### src/rtl/button_conditioner_if.sv
// Button bundle between the board-side pushbuttons and the game FSM.
// The master side is the conditioner: it takes raw active-low buttons
// and produces clean levels and press/release strobes. The slave side is
// whoever supplies the buttons and consumes the conditioned outputs.
interface button_conditioner_if #(
  parameter int BTN_W = 2
);
  logic [BTN_W-1:0] btn_n;        // raw buttons, active-low, asynchronous, bouncy
  logic [BTN_W-1:0] btn_level;    // debounced level, 1 = pressed
  logic [BTN_W-1:0] btn_press;    // one-cycle strobe on accepted press
  logic [BTN_W-1:0] btn_release;  // one-cycle strobe on accepted release
  logic             any_press;    // OR of btn_press, same cycle

  modport master (
    input  btn_n,
    output btn_level,
    output btn_press,
    output btn_release,
    output any_press
  );

  modport slave (
    output btn_n,
    input  btn_level,
    input  btn_press,
    input  btn_release,
    input  any_press
  );
endinterface

### src/rtl/button_conditioner.sv
// Input-side front end for the dice game. Each raw active-low pushbutton is
// inverted, synchronised with two flops and then debounced by a small
// per-channel FSM with a qualification counter, so that one physical press
// yields exactly one btn_press strobe and one release yields one
// btn_release strobe. Channels are fully independent.
module button_conditioner #(
  parameter int BTN_W           = 2,
  parameter int DEBOUNCE_CYCLES = 500000,
  parameter int CNT_W           = 20
) (
  input  logic                 clock,
  input  logic                 reset,
  button_conditioner_if.master btn
);

  // Elaboration-time sanity check of the parameter set: the counter must be
  // able to hold DEBOUNCE_CYCLES-1 and at least one stable cycle is needed.
  if (DEBOUNCE_CYCLES < 1 || (64'd1 << CNT_W) <= 64'(DEBOUNCE_CYCLES)) begin : g_param_check
    $error("button_conditioner: need DEBOUNCE_CYCLES >= 1 and 2**CNT_W > DEBOUNCE_CYCLES");
  end

  typedef enum logic [1:0] {
    RELEASED    = 2'd0,
    PRESS_CHK   = 2'd1,
    PRESSED     = 2'd2,
    RELEASE_CHK = 2'd3
  } state_e;

  // Terminal count: a change is accepted when the counter has reached this
  // value and the synchronised input still disagrees with the current level.
  localparam logic [CNT_W-1:0] CNT_LAST = CNT_W'(DEBOUNCE_CYCLES - 1);

  // Two-stage synchroniser, carrying active-high "pressed" values.
  logic [BTN_W-1:0] sync1_q;
  logic [BTN_W-1:0] sync2_q;

  // Collected per-channel registered outputs.
  logic [BTN_W-1:0] level_vec;
  logic [BTN_W-1:0] press_vec;
  logic [BTN_W-1:0] release_vec;

  // Invert the raw buttons and bring them into the clock domain.
  // NOTE: clocked blocks use non-blocking (<=) so sync2_q samples the old
  // sync1_q; a blocking assignment here would collapse the two stages into one.
  always_ff @(posedge clock or posedge reset) begin
    if (reset) begin
      sync1_q <= '0;
      sync2_q <= '0;
    end else begin
      sync1_q <= ~btn.btn_n;
      sync2_q <= sync1_q;
    end
  end

  for (genvar i = 0; i < BTN_W; i++) begin : g_ch
    state_e           state_q, state_d;
    logic [CNT_W-1:0] cnt_q, cnt_d;
    logic             level_q, level_d;
    logic             press_q, press_d;
    logic             release_q, release_d;
    logic             s;

    assign s = sync2_q[i];

    // Channel state, counter and registered outputs.
    always_ff @(posedge clock or posedge reset) begin
      if (reset) begin
        state_q   <= RELEASED;
        cnt_q     <= '0;
        level_q   <= 1'b0;
        press_q   <= 1'b0;
        release_q <= 1'b0;
      end else begin
        state_q   <= state_d;
        cnt_q     <= cnt_d;
        level_q   <= level_d;
        press_q   <= press_d;
        release_q <= release_d;
      end
    end

    // Debounce decision: qualify a change for DEBOUNCE_CYCLES further
    // stable samples, drop back on any bounce, strobe once on acceptance.
    // NOTE: every _d is given a default before the case so that no path
    // leaves it unassigned, which would otherwise infer a latch.
    always_comb begin
      state_d   = state_q;
      cnt_d     = cnt_q;
      level_d   = level_q;
      press_d   = 1'b0;
      release_d = 1'b0;

      case (state_q)
        RELEASED: begin
          if (s) begin
            state_d = PRESS_CHK;
            cnt_d   = '0;
          end
        end

        PRESS_CHK: begin
          if (!s) begin
            state_d = RELEASED;
          end else if (cnt_q == CNT_LAST) begin
            state_d = PRESSED;
            press_d = 1'b1;
            level_d = 1'b1;
          end else begin
            cnt_d = cnt_q + CNT_W'(1);
          end
        end

        PRESSED: begin
          if (!s) begin
            state_d = RELEASE_CHK;
            cnt_d   = '0;
          end
        end

        RELEASE_CHK: begin
          if (s) begin
            state_d = PRESSED;
          end else if (cnt_q == CNT_LAST) begin
            state_d   = RELEASED;
            release_d = 1'b1;
            level_d   = 1'b0;
          end else begin
            cnt_d = cnt_q + CNT_W'(1);
          end
        end

        default: begin
          state_d = RELEASED;
          cnt_d   = '0;
          level_d = 1'b0;
        end
      endcase
    end

    assign level_vec[i]   = level_q;
    assign press_vec[i]   = press_q;
    assign release_vec[i] = release_q;

    // Strobes on one channel are mutually exclusive and the counter never
    // passes its terminal value.
    a_no_overlap : assert property (@(posedge clock) disable iff (reset)
      !(press_q && release_q));
    a_cnt_bound : assert property (@(posedge clock) disable iff (reset)
      cnt_q <= CNT_LAST);
  end

  assign btn.btn_level   = level_vec;
  assign btn.btn_press   = press_vec;
  assign btn.btn_release = release_vec;
  assign btn.any_press   = |press_vec;

endmodule

### src/flat_wrapper.sv
// flat-port wrapper written by rule: the top's interface ports become plain ports
module button_conditioner_flat 
#(
  parameter int BTN_W           = 2,
  parameter int DEBOUNCE_CYCLES = 500000,
  parameter int CNT_W           = 20
)
  (clock, reset, btn_btn_n, btn_btn_level, btn_btn_press, btn_btn_release, btn_any_press);
  button_conditioner_if #(.BTN_W(BTN_W)) btn_i ();
  input  logic clock;
  input  logic reset;
  input wire logic [$bits(btn_i.btn_n)-1:0] btn_btn_n;
  output wire logic [$bits(btn_i.btn_level)-1:0] btn_btn_level;
  output wire logic [$bits(btn_i.btn_press)-1:0] btn_btn_press;
  output wire logic [$bits(btn_i.btn_release)-1:0] btn_btn_release;
  output wire logic [$bits(btn_i.any_press)-1:0] btn_any_press;
  assign btn_i.btn_n = btn_btn_n;
  assign btn_btn_level = btn_i.btn_level;
  assign btn_btn_press = btn_i.btn_press;
  assign btn_btn_release = btn_i.btn_release;
  assign btn_any_press = btn_i.any_press;
  button_conditioner #(.BTN_W(BTN_W), .DEBOUNCE_CYCLES(DEBOUNCE_CYCLES), .CNT_W(CNT_W)) u_core (.clock(clock), .reset(reset), .btn(btn_i));
endmodule
### config.mk
export PLATFORM = asap7
export DESIGN_NAME = button_conditioner_flat
export DESIGN_NICKNAME = d
export VERILOG_FILES = /design/src/rtl/button_conditioner_if.sv /design/src/rtl/button_conditioner.sv /design/src/flat_wrapper.sv
export SDC_FILE = /design/constraint.sdc
export NUM_CORES = 1
export LEC_CHECK = 0
export BUFFER_PORTS_ARGS = -buffer_cell BUFx2_ASAP7_75t_R
export CORE_ASPECT_RATIO = 1.25
export CORE_MARGIN = 0.5
export CORE_UTILIZATION = 40
export CORNER = TC
export CTS_BUF_LIST = BUFx16f_ASAP7_75t_R
export CTS_CLUSTER_SIZE = 10
export DETAILED_ROUTE_END_ITERATION = 8
export PLACE_DENSITY = 0.66
export REMOVE_ABC_BUFFERS = 1
export SYNTH_ARGS = -nofsm -noshare
export SYNTH_HDL_FRONTEND = slang
export SYNTH_SLANG_ARGS = --single-unit
### constraint.sdc
# times in ps, capacitances in fF
create_clock -name clock -period 339 [get_ports clock]
set_input_delay 0 -clock clock [delete_from_list [all_inputs] [get_ports clock]]
set_output_delay 0 -clock clock [all_outputs]
set_load 1 [all_outputs]
==> impl_metrics.ini, run 1 <==
[worst_setup_path]
critPathArrivalTime_ps = 334
startpoint_type = flop
slowest_stage = DFFASRHQNx1
cpPeakStageDelay_ps = 70
worstPathMaxFanout = 10
crit_type = reg2reg
cp_cell_sequence = XNOR2x2 -> OR4x1 -> OR3x1 -> XOR2x2 -> AND2x2
cp.required_ps = 363
critPathCaptureType = flop

[routing]
drc_errors = 0
post_drt_wl_per_cell_um = 1.40
wirelength_um = 614
vias_per_cell = 5.85
drt-pass1-iter-count = 4
ant_nets = 0
drtIter0Drc = 80
vias = 2574

[floorplan]
die_x_um = 10.1
core_um2 = 99.8
start_util = 0.414
die_h_um = 12.4
rows = 41
io_pins = 11
die_area_um2 = 125

[final_layout]
fill_cells = 515
drive_gt1_frac = 0.229
multi_input_area_um2 = 17.9
antenna_cells = 0
syn2layout_area_growth_pct = 19.7
regArea_um2 = 20.5
mostFrequentLayoutCells = DFFASRHQNx1 (54), TIEHIx1 (54), INVx1 (35)
nets = 361

[synthesis]
syn_area_um2 = 41.3
yosys.area.top_type_share = 0.496
synthSimpleGateAreaFrac = 0.306
yosysTopAreaCell = DFFASRHQNx1
ys.flop_type = DFFASRHQNx1
ys_types = 31
ys_ff_latch = 54
synth_warnings = 1
async_flop_share = 1.00
synthCells = 280
synth_comb_area_leader = simple AND/OR/NAND/NOR gates
synth_adder_area_share = 0
synth_area_leaders = DFFASRHQNx1 (50%), NAND2x1 (6.1%), OR3x1 (5.5%), AND3x1 (5.3%), INVx1 (3.8%)
yosysSeqAreaShare = 0.496
syn-mean-instance-area_um2 = 0.148
synth-compound-area-share = 0.0741
synth_xor_area_frac = 0.0547

[hold_path]
hold_path_class = in2reg

[run_status]
status = completed

[timing]
rsz0062_at_grt = no
skew_ps = 3.78
setup_ws_ps = 29.1
max_freq_ghz = 3.23
slew_viol_final = 0
final.period_utilization = 0.914
period_minus_slack_ps = 310
fin_tns_setup_ps = 0
tightest_slew_ps = 229
hold_viol = 0
slew_headroom = 0.286
finalSetupViolations = 0

[grt]
overflow = 0
grt.total_usage = 0.0664
grt_pass1_vias = 2478
grt_pass1_wl_um = 1080
grt_max_degree = 55

[power]
cellInternalPower_mw = 0.239
p_sw_frac = 0.297
power_frac_comb = 0.094
cellLeakagePower_nw = 34.9
power.density_nw_per_um2 = 6870
irDropWorstVdd_uv = 3460
p_seq_frac = 0.368
pwr-share-clk = 0.538
switchingPower_mw = 0.101

[placed_design]
hpwlAfterDp_um = 445
port_buffers = 10
place_ws_ps = 30.5
gp_congestion = 0.526

[cts]
clkTransAtPathRegs_ps = 15
cts_buffers = 5
cts-root-buf = BUFx16f
cts_max_level = 2
cts.sinks = 54
ctsLongestPathBuffers = 2
clk_latency_ps = 42
cts_tree = done

[run]
drv_cap = 0
-- critical path: cells and delay by family, from the launching register on --
kind          cells  cell delay, ps
simple gates      3             134
flops             1              70
xor+xnor          2              87
-- Yosys cell counts (3+ instances only) --
cell	n
DFFASRHQNx1	54
INVx1	36
NAND2x1	29
OR3x1	26
AND3x1	25
AND2x2	13
BUFx2	11
OAI21x1	11
OR4x1	11
OR5x1	9
XOR2x2	9
AO21x1	6
NOR2x1	4
NOR3x1	4
OR2x2	4
XNOR2x2	4
AOI21x1	3
OA211x2	3
-- path summary, 6_finish.rpt --
check	to	from	slack (ps)	depth (start not counted)
worst max-delay path	u_core.g_ch[0].cnt_q[17]$_DFFE_PP0P_	u_core.sync2_q[0]$_DFF_PP0_	29	5
worst max register to register	u_core.g_ch[0].cnt_q[17]$_DFFE_PP0P_	u_core.sync2_q[0]$_DFF_PP0_	29	5
min in group asynchronous	u_core.g_ch[1].press_q$_DFF_PP0_	reset	12	2
worst min register to register	u_core.sync2_q[1]$_DFF_PP0_	u_core.sync1_q[1]$_DFF_PP0_	47	1
worst min-delay path	u_core.sync1_q[1]$_DFF_PP0_	btn_btn_n[1]	10	5
max in group asynchronous	u_core.g_ch[1].cnt_q[9]$_DFFE_PP0P_	reset	282	2
-- through the flow --
stage / instances / area (um2) / power, mW / utilization / hold WS (ps)
2_1_floorplan: 318 / 42.4 / 0.153 / - / -6.27
3_3_place_gp: 426 / 46.9 / 0.157 / 0.470 / 9.71
3_5_place_dp: 426 / 46.9 / 0.158 / 0.470 / 9.86
4_1_cts: 440 / 49.4 / 0.342 / 0.495 / 10.2
5_1_grt: 440 / 49.4 / 0.350 / 0.495 / 10.5
6_report: 440 / 49.4 / 0.340 / 0.495 / 9.98
-- final cells by class --
class / instances / share of cell area
multi-input combinational: 174 / 0.363
tie: 54 / 0.0478
timing repair buffer: 32 / 0.0519
inverter: 36 / 0.0321
sequential: 54 / 0.414
tap: 82 / 0.0484
clock inverter: 3 / 0.0103
clock buffer: 5 / 0.0324
-- cell families after synthesis --
family	count (synthesis)
buffers and inverters	51
flip-flops	54
AO/OA/AOI/OAI	27
AND/OR/NAND/NOR	133
other	1
XOR/XNOR	14
-- sequential cells by signal, summed over array words and instances, names as in the netlist --
signal,flops
u_core.g_ch.cnt_q,40
u_core.g_ch.state_q,4
u_core.g_ch.level_q,2
u_core.g_ch.press_q,2
u_core.g_ch.release_q,2
u_core.sync1_q,2
u_core.sync2_q,2
-- repair_timing --
item | 4_1_cts | 5_1_grt
setup buffers | 0 | 0
setup endpoints to repair | 0 | 0
gates resized for setup | 0 | 0
hold buffers | 6 | 0
endpoints found under the hold margin | 2 | 0
-- routing by layer --
layer | vias up | track usage | wire length, um
M4 | 17 | 0.0142 | 26
M6 | 0 | 0 | 0
M5 | 0 | 0.0196 | 13
M2 | 1434 | 0.137 | 224
M1 | 1039 | - | -
M3 | 84 | 0.151 | 349
M7 | - | 0 | 0
-- power groups by stage --
stage               registers, mW  clock network (mW)  logic (mW)
finish                      0.125               0.183      0.0318
global route                0.126               0.190      0.0339
CTS                         0.125               0.185      0.0317
detailed placement          0.127                   0      0.0304
global placement            0.127                   0      0.0300
floorplan                   0.128                   0      0.0253
Note: power is estimated with default switching activity, not from simulation.
==> inputs of run 2 (changes only) <==
--- a/config.mk
+++ b/config.mk
@@ -6,14 +6,13 @@
 export NUM_CORES = 1
 export LEC_CHECK = 0
 export BUFFER_PORTS_ARGS = -buffer_cell BUFx2_ASAP7_75t_R
-export CORE_ASPECT_RATIO = 1.25
-export CORE_MARGIN = 0.5
+export CORE_ASPECT_RATIO = 2
 export CORE_UTILIZATION = 40
 export CORNER = TC
 export CTS_BUF_LIST = BUFx16f_ASAP7_75t_R
 export CTS_CLUSTER_SIZE = 10
 export DETAILED_ROUTE_END_ITERATION = 8
-export PLACE_DENSITY = 0.66
+export PLACE_DENSITY = 0.68
 export REMOVE_ABC_BUFFERS = 1
 export SYNTH_ARGS = -nofsm -noshare
 export SYNTH_HDL_FRONTEND = slang
==> constraint.sdc (replaced) <==
# times in ps, capacitances in fF
create_clock -name clock -period 270 [get_ports clock]
set_input_delay 0 -clock clock [delete_from_list [all_inputs] [get_ports clock]]
set_output_delay 0 -clock clock [all_outputs]
set_load 1 [all_outputs]
==> run 2 against run 1 <==
Cell area up 11%. Setup slack worse by 56 ps. Largest power group unchanged. The flow now finishes with violations (setup timing). Highest routed layer unchanged. Critical endpoint is now u_core.g_ch[1].cnt_q[16]$_DFFE_PP0P_. Flip-flop and latch count unchanged.
==> impl_metrics.ini, run 2 (same netlist as run 1, synthesis figures left out) <==
[worst_setup_path]
critPathArrivalTime_ps = 321
startpoint_type = flop
crit_type = reg2reg
cp_cell_sequence = OR5x1 -> OR5x1 -> OR3x1 -> XOR2x2 -> AND2x2
reg2reg_to = u_core.g_ch[1].cnt_q[16]$_DFFE_PP0P_
cp_common_cell = OR5x1
critPathCaptureType = flop
worstPathMaxFanout = 6
slowest_stage = OR5x1
r2r_cells = 5
r2r-start = u_core.g_ch[1].cnt_q[8]$_DFFE_PP0P_
cp.required_ps = 294
reg2reg_slack_ps = -27
cpPeakStageDelay_ps = 64

[placed_design]
place_ws_ps = -31.5
hpwlAfterDp_um = 564
port_buffers = 10
gp_congestion = 0.554

[final_layout]
nets = 413
largest_reg_flops = 40
mostFrequentLayoutCells = BUFx3 (63), DFFASRHQNx1 (54), TIEHIx1 (54)
fill_cells = 504
final_util = 0.547
final_common_cell = BUFx3
drive_gt1_frac = 0.327
regMostFlops = u_core.g_ch.cnt_q
antenna_cells = 0
reg_top3 = u_core.g_ch.cnt_q (40), u_core.g_ch.state_q (4)
syn2layout_area_growth_pct = 32.5

[timing]
final.period_utilization = 1.10
slew_viol_final = 0
worst_hold_slack_ps = 4.13
slew_headroom = 0.573
tightest_slew_ps = 137
skew_ps = 3.46
fin_tns_setup_ps = -291
period_minus_slack_ps = 297
hold_viol = 0
setup_ws_ps = -26.6
max_freq_ghz = 3.37
rsz0062_at_grt = yes
finalSetupViolations = 29

[floorplan]
start_util = 0.413
rows = 52
core_um2 = 100
io_pins = 11
die_x_um = 9.19
die_area_um2 = 150
die_h_um = 16.4

[routing]
drtIter0Drc = 48
ant_nets = 0
vias_per_cell = 5.67
wirelength_um = 746
drt-pass1-iter-count = 3
post_drt_wl_per_cell_um = 1.45
vias = 2916
drc_errors = 0

[hold_path]
hold_path_class = in2async

[run_status]
failed_checks = setup timing
status = complete, but fails checks

[grt]
overflow = 0
grt_pass1_wl_um = 1250
grt_pass1_vias = 2928
grt.total_usage = 0.0642
grt_max_degree = 32

[cts]
clk_latency_ps = 42
cts-root-buf = BUFx16f
clkTransAtPathRegs_ps = 12
cts_tree = done
cts.sinks = 54
ctsLongestPathBuffers = 2
cts_max_level = 2
cts_buffers = 5

[power]
power.density_nw_per_um2 = 7840
finalPower_mw = 0.429
irDropWorstVdd_uv = 3380
cellLeakagePower_nw = 44.8

[run]
drv_cap = 0
==> run 2: cell types whose count changed in the layout (fill, tap and decap cells not counted), sizes merged <==
cell,change
INV,+1
BUF,+51
CKINVDC,-1
OA31,+1
==> run 2: how the worst max path moves through the flow <==
| stage | startpoint | endpoint | depth (start not counted) |
|---|---|---|---|
| floorplan | u_core.g_ch[1].cnt_q[5]$_DFFE_PP0P_ | u_core.g_ch[1].cnt_q[18]$_DFFE_PP0P_ | 5 |
| global placement | u_core.g_ch[1].cnt_q[8]$_DFFE_PP0P_ | u_core.g_ch[1].cnt_q[18]$_DFFE_PP0P_ | 5 |
| detailed placement | u_core.g_ch[1].cnt_q[6]$_DFFE_PP0P_ | u_core.g_ch[1].cnt_q[18]$_DFFE_PP0P_ | 5 |
| CTS | u_core.g_ch[1].cnt_q[1]$_DFFE_PP0P_ | u_core.g_ch[1].cnt_q[16]$_DFFE_PP0P_ | 5 |
| global route | u_core.g_ch[1].cnt_q[8]$_DFFE_PP0P_ | u_core.g_ch[1].cnt_q[16]$_DFFE_PP0P_ | 5 |
| finish | u_core.g_ch[1].cnt_q[8]$_DFFE_PP0P_ | u_core.g_ch[1].cnt_q[16]$_DFFE_PP0P_ | 5 |
==> run 2: through the flow <==
step                      instances  cell area (um2)
after floorplan                 318             42.4
after global placement          484             50.7
after detailed placement        484             50.7
after CTS                       510             54.4
after global routing            514             54.7
final                           514             54.7
==> run 2: worst max-delay path, delay by kind of cell, from the launching register on <==
| family | cells | cell delay (ps) |
|---|---|---|
| AND/OR/NAND/NOR | 4 | 182 |
| flip-flops | 1 | 60 |
| XOR/XNOR | 1 | 37 |
==> run 2: power by group <==
part | total (mW) | switching (mW) | internal, mW | leakage [nW]
logic | 0.0556 | 0.0303 | 0.0252 | 34.1
clock network | 0.218 | 0.0866 | 0.131 | 2.69
registers | 0.156 | 0.00573 | 0.150 | 7.93
==> run 2: area by class of cell <==
cell class                      count  area (um2)  area share
Tie cell                           54        2.36      0.0431
Clock inverter                      3       0.160     0.00293
Inverter                           36        1.59      0.0290
Tap cell                          104        3.03      0.0554
Sequential cell                    54        20.5       0.374
Multi-Input combinational cell    175        18.3       0.335
Clock buffer                        5        1.60      0.0293
Timing Repair Buffer               83        7.19       0.131
==> run 2: routing by layer <==
metal  wire length, um  vias to the layer above  track usage
M3                 483                      103        0.173
M1                   -                     1146            -
M7                   0                        -            0
M4                  26                       17      0.00962
M6                   0                        0            0
M5                  18                        0       0.0218
M2                 218                     1650       0.0999
==> run 2: timing repair <==
action                                  4_1_cts  5_1_grt
resized for setup                             6        0
endpoints found under the hold margin        32        0
gates cloned                                  1        0
pin swaps                                    32       19
endpoints found under the setup margin       33       38
setup buffers                                10        4
hold buffers                                  7        0
==> inputs of run 3 (changes only) <==
--- a/config.mk
+++ b/config.mk
@@ -5,15 +5,16 @@
 export SDC_FILE = /design/constraint.sdc
 export NUM_CORES = 1
 export LEC_CHECK = 0
-export BUFFER_PORTS_ARGS = -buffer_cell BUFx2_ASAP7_75t_R
 export CORE_ASPECT_RATIO = 2
-export CORE_UTILIZATION = 40
+export CORE_UTILIZATION = 55
 export CORNER = TC
 export CTS_BUF_LIST = BUFx16f_ASAP7_75t_R
 export CTS_CLUSTER_SIZE = 10
 export DETAILED_ROUTE_END_ITERATION = 8
-export PLACE_DENSITY = 0.68
+export DONT_BUFFER_PORTS = 1
+export PLACE_DENSITY = 0.84
 export REMOVE_ABC_BUFFERS = 1
 export SYNTH_ARGS = -nofsm -noshare
 export SYNTH_HDL_FRONTEND = slang
 export SYNTH_SLANG_ARGS = --single-unit
+export TNS_END_PERCENT = 5
==> run 3 against run 2 <==
The run still ends with setup timing unresolved. Non-clock buffer count decreased by 22. Clock power about the same. Combinational power decreased by 8.5%. Fmax decreased by 1.3%. Total power decreased by 0.44%. Cell area decreased by 4.9%. Setup slack got worse by 3.8 ps. Die area decreased by 23%. Critical path type unchanged. Largest power group unchanged.
==> impl_metrics.ini, run 3 (same netlist as run 1, synthesis figures left out) <==
[run_status]
status = complete, but fails checks
failed_checks = setup timing

[floorplan]
start_util = 0.562
rows = 45
die_x_um = 8.13
die_h_um = 14.3
io_pins = 11
core_um2 = 73.5
die_area_um2 = 116

[timing]
tightest_slew_ps = 231
period_minus_slack_ps = 300
max_freq_ghz = 3.33
rsz0062_at_grt = yes
setup_ws_ps = -30.3
hold_viol = 0
final.period_utilization = 1.11
skew_ps = 2.87
finalSetupViolations = 28
slew_viol_final = 0
fin_tns_setup_ps = -358
slew_headroom = 0.278

[routing]
ant_nets = 0
drc_errors = 0
post_drt_wl_per_cell_um = 1.55
drtIter0Drc = 60
vias = 2895
drt-pass1-iter-count = 4
wirelength_um = 737
vias_per_cell = 6.07

[worst_setup_path]
worstPathMaxFanout = 6
r2r-start = u_core.g_ch[1].cnt_q[7]$_DFFE_PP0P_
r2r_cells = 5
crit_path_start = u_core.g_ch[1].cnt_q[7]$_DFFE_PP0P_
critPathArrivalTime_ps = 324
reg2reg_to = u_core.g_ch[1].cnt_q[16]$_DFFE_PP0P_
startpoint_type = flop
reg2reg_slack_ps = -30
critPathCaptureType = flop
crit_type = reg2reg
cp.required_ps = 294

[cts]
clkTransAtPathRegs_ps = 11
cts_max_level = 2
cts_buffers = 5
cts-root-buf = BUFx16f
cts_tree = done
cts.sinks = 54
clk_latency_ps = 41
ctsLongestPathBuffers = 2

[final_layout]
regMostFlops = u_core.g_ch.cnt_q
design_area_um2 = 52.1
drive_gt1_frac = 0.295
mostFrequentLayoutCells = DFFASRHQNx1 (54), TIEHIx1 (54), BUFx3 (52)
largest_reg_flops = 40
reg_top3 = u_core.g_ch.cnt_q (40), u_core.g_ch.state_q (4)
antenna_cells = 0
nets = 390
syn2layout_area_growth_pct = 26.1
final_util = 0.709

[placed_design]
gp_congestion = 0.519
hpwlAfterDp_um = 509
dpl-instance-area_um2 = 49.3
port_buffers = 0

[power]
power.density_nw_per_um2 = 8200
finalPower_mw = 0.427
cellLeakagePower_nw = 40.4
irDropWorstVdd_uv = 3760

[grt]
grt_max_degree = 55
overflow = 0
grt_pass1_wl_um = 1260
grt_pass1_vias = 2781
grt.total_usage = 0.0823

[hold_path]
hold_path_class = in2async

[run]
drv_cap = 0
run 3: cell type report:
| type | instances | area [um2] |
|---|---|---|
| inverters | 36 | 1.59 |
| fillers | 314 | 21.4 |
| flip-flops and latches | 54 | 20.5 |
| well taps | 90 | 2.62 |
| multi-input cells | 174 | 18.0 |
| repair buffers | 61 | 5.21 |
| clock buffers | 5 | 1.60 |
| clock inverters | 3 | 0.204 |
| tie cells | 54 | 2.36 |
run 3: power by group:
group	internal, mW	leakage [nW]	switching, mW
combinational	0.0213	29.8	0.0296
sequential	0.150	7.93	0.00562
clock	0.132	2.76	0.0882
total	0.304	40.4	0.123
run 3: worst max-delay path by stage:
stage	slack, ps	cells after the start	to
2_1_floorplan	-54	5	u_core.g_ch[1].cnt_q[18]$_DFFE_PP0P_
3_3_place_gp	-25	5	u_core.g_ch[1].cnt_q[18]$_DFFE_PP0P_
3_5_place_dp	-32	5	u_core.g_ch[1].cnt_q[18]$_DFFE_PP0P_
4_1_cts	-31	5	u_core.g_ch[1].cnt_q[16]$_DFFE_PP0P_
5_1_grt	-35	5	u_core.g_ch[1].cnt_q[16]$_DFFE_PP0P_
6_report	-30	5	u_core.g_ch[1].cnt_q[16]$_DFFE_PP0P_
run 3: critical path, cell delays in order (launching register included):
cell	delay (ps)
DFFASRHQNx1	60
OR5x1	56
OR5x1	65
OR3x1	45
XOR2x2	37
AND2x2	19
run 3: routing by layer:
layer / wire length (um) / global-route usage
M2: 251 / 0.171
M3: 421 / 0.185
M4: 51 / 0.0206
M5: 13 / 0.0218
M6: 0 / 0
M7: 0 / 0
run 3: repair_timing:
action / CTS / global route
endpoints found under the hold margin: 49 / 0
setup endpoints to repair: 33 / 35
setup buffers: 2 / 1
hold buffers: 9 / 0
pin swaps: 20 / 9
gates cloned: 0 / 0
gates resized for setup: 3 / 1
run 3: per-stage QoR:
step	setup WS (ps)	hold slack [ps]	cells
floorplan	-54.2	-6.27	318
global placement	-25.5	-6.09	457
detailed placement	-32.0	-5.89	457
CTS	-31.2	11.3	476
global route	-34.7	13.9	477
finish	-30.3	11.5	477
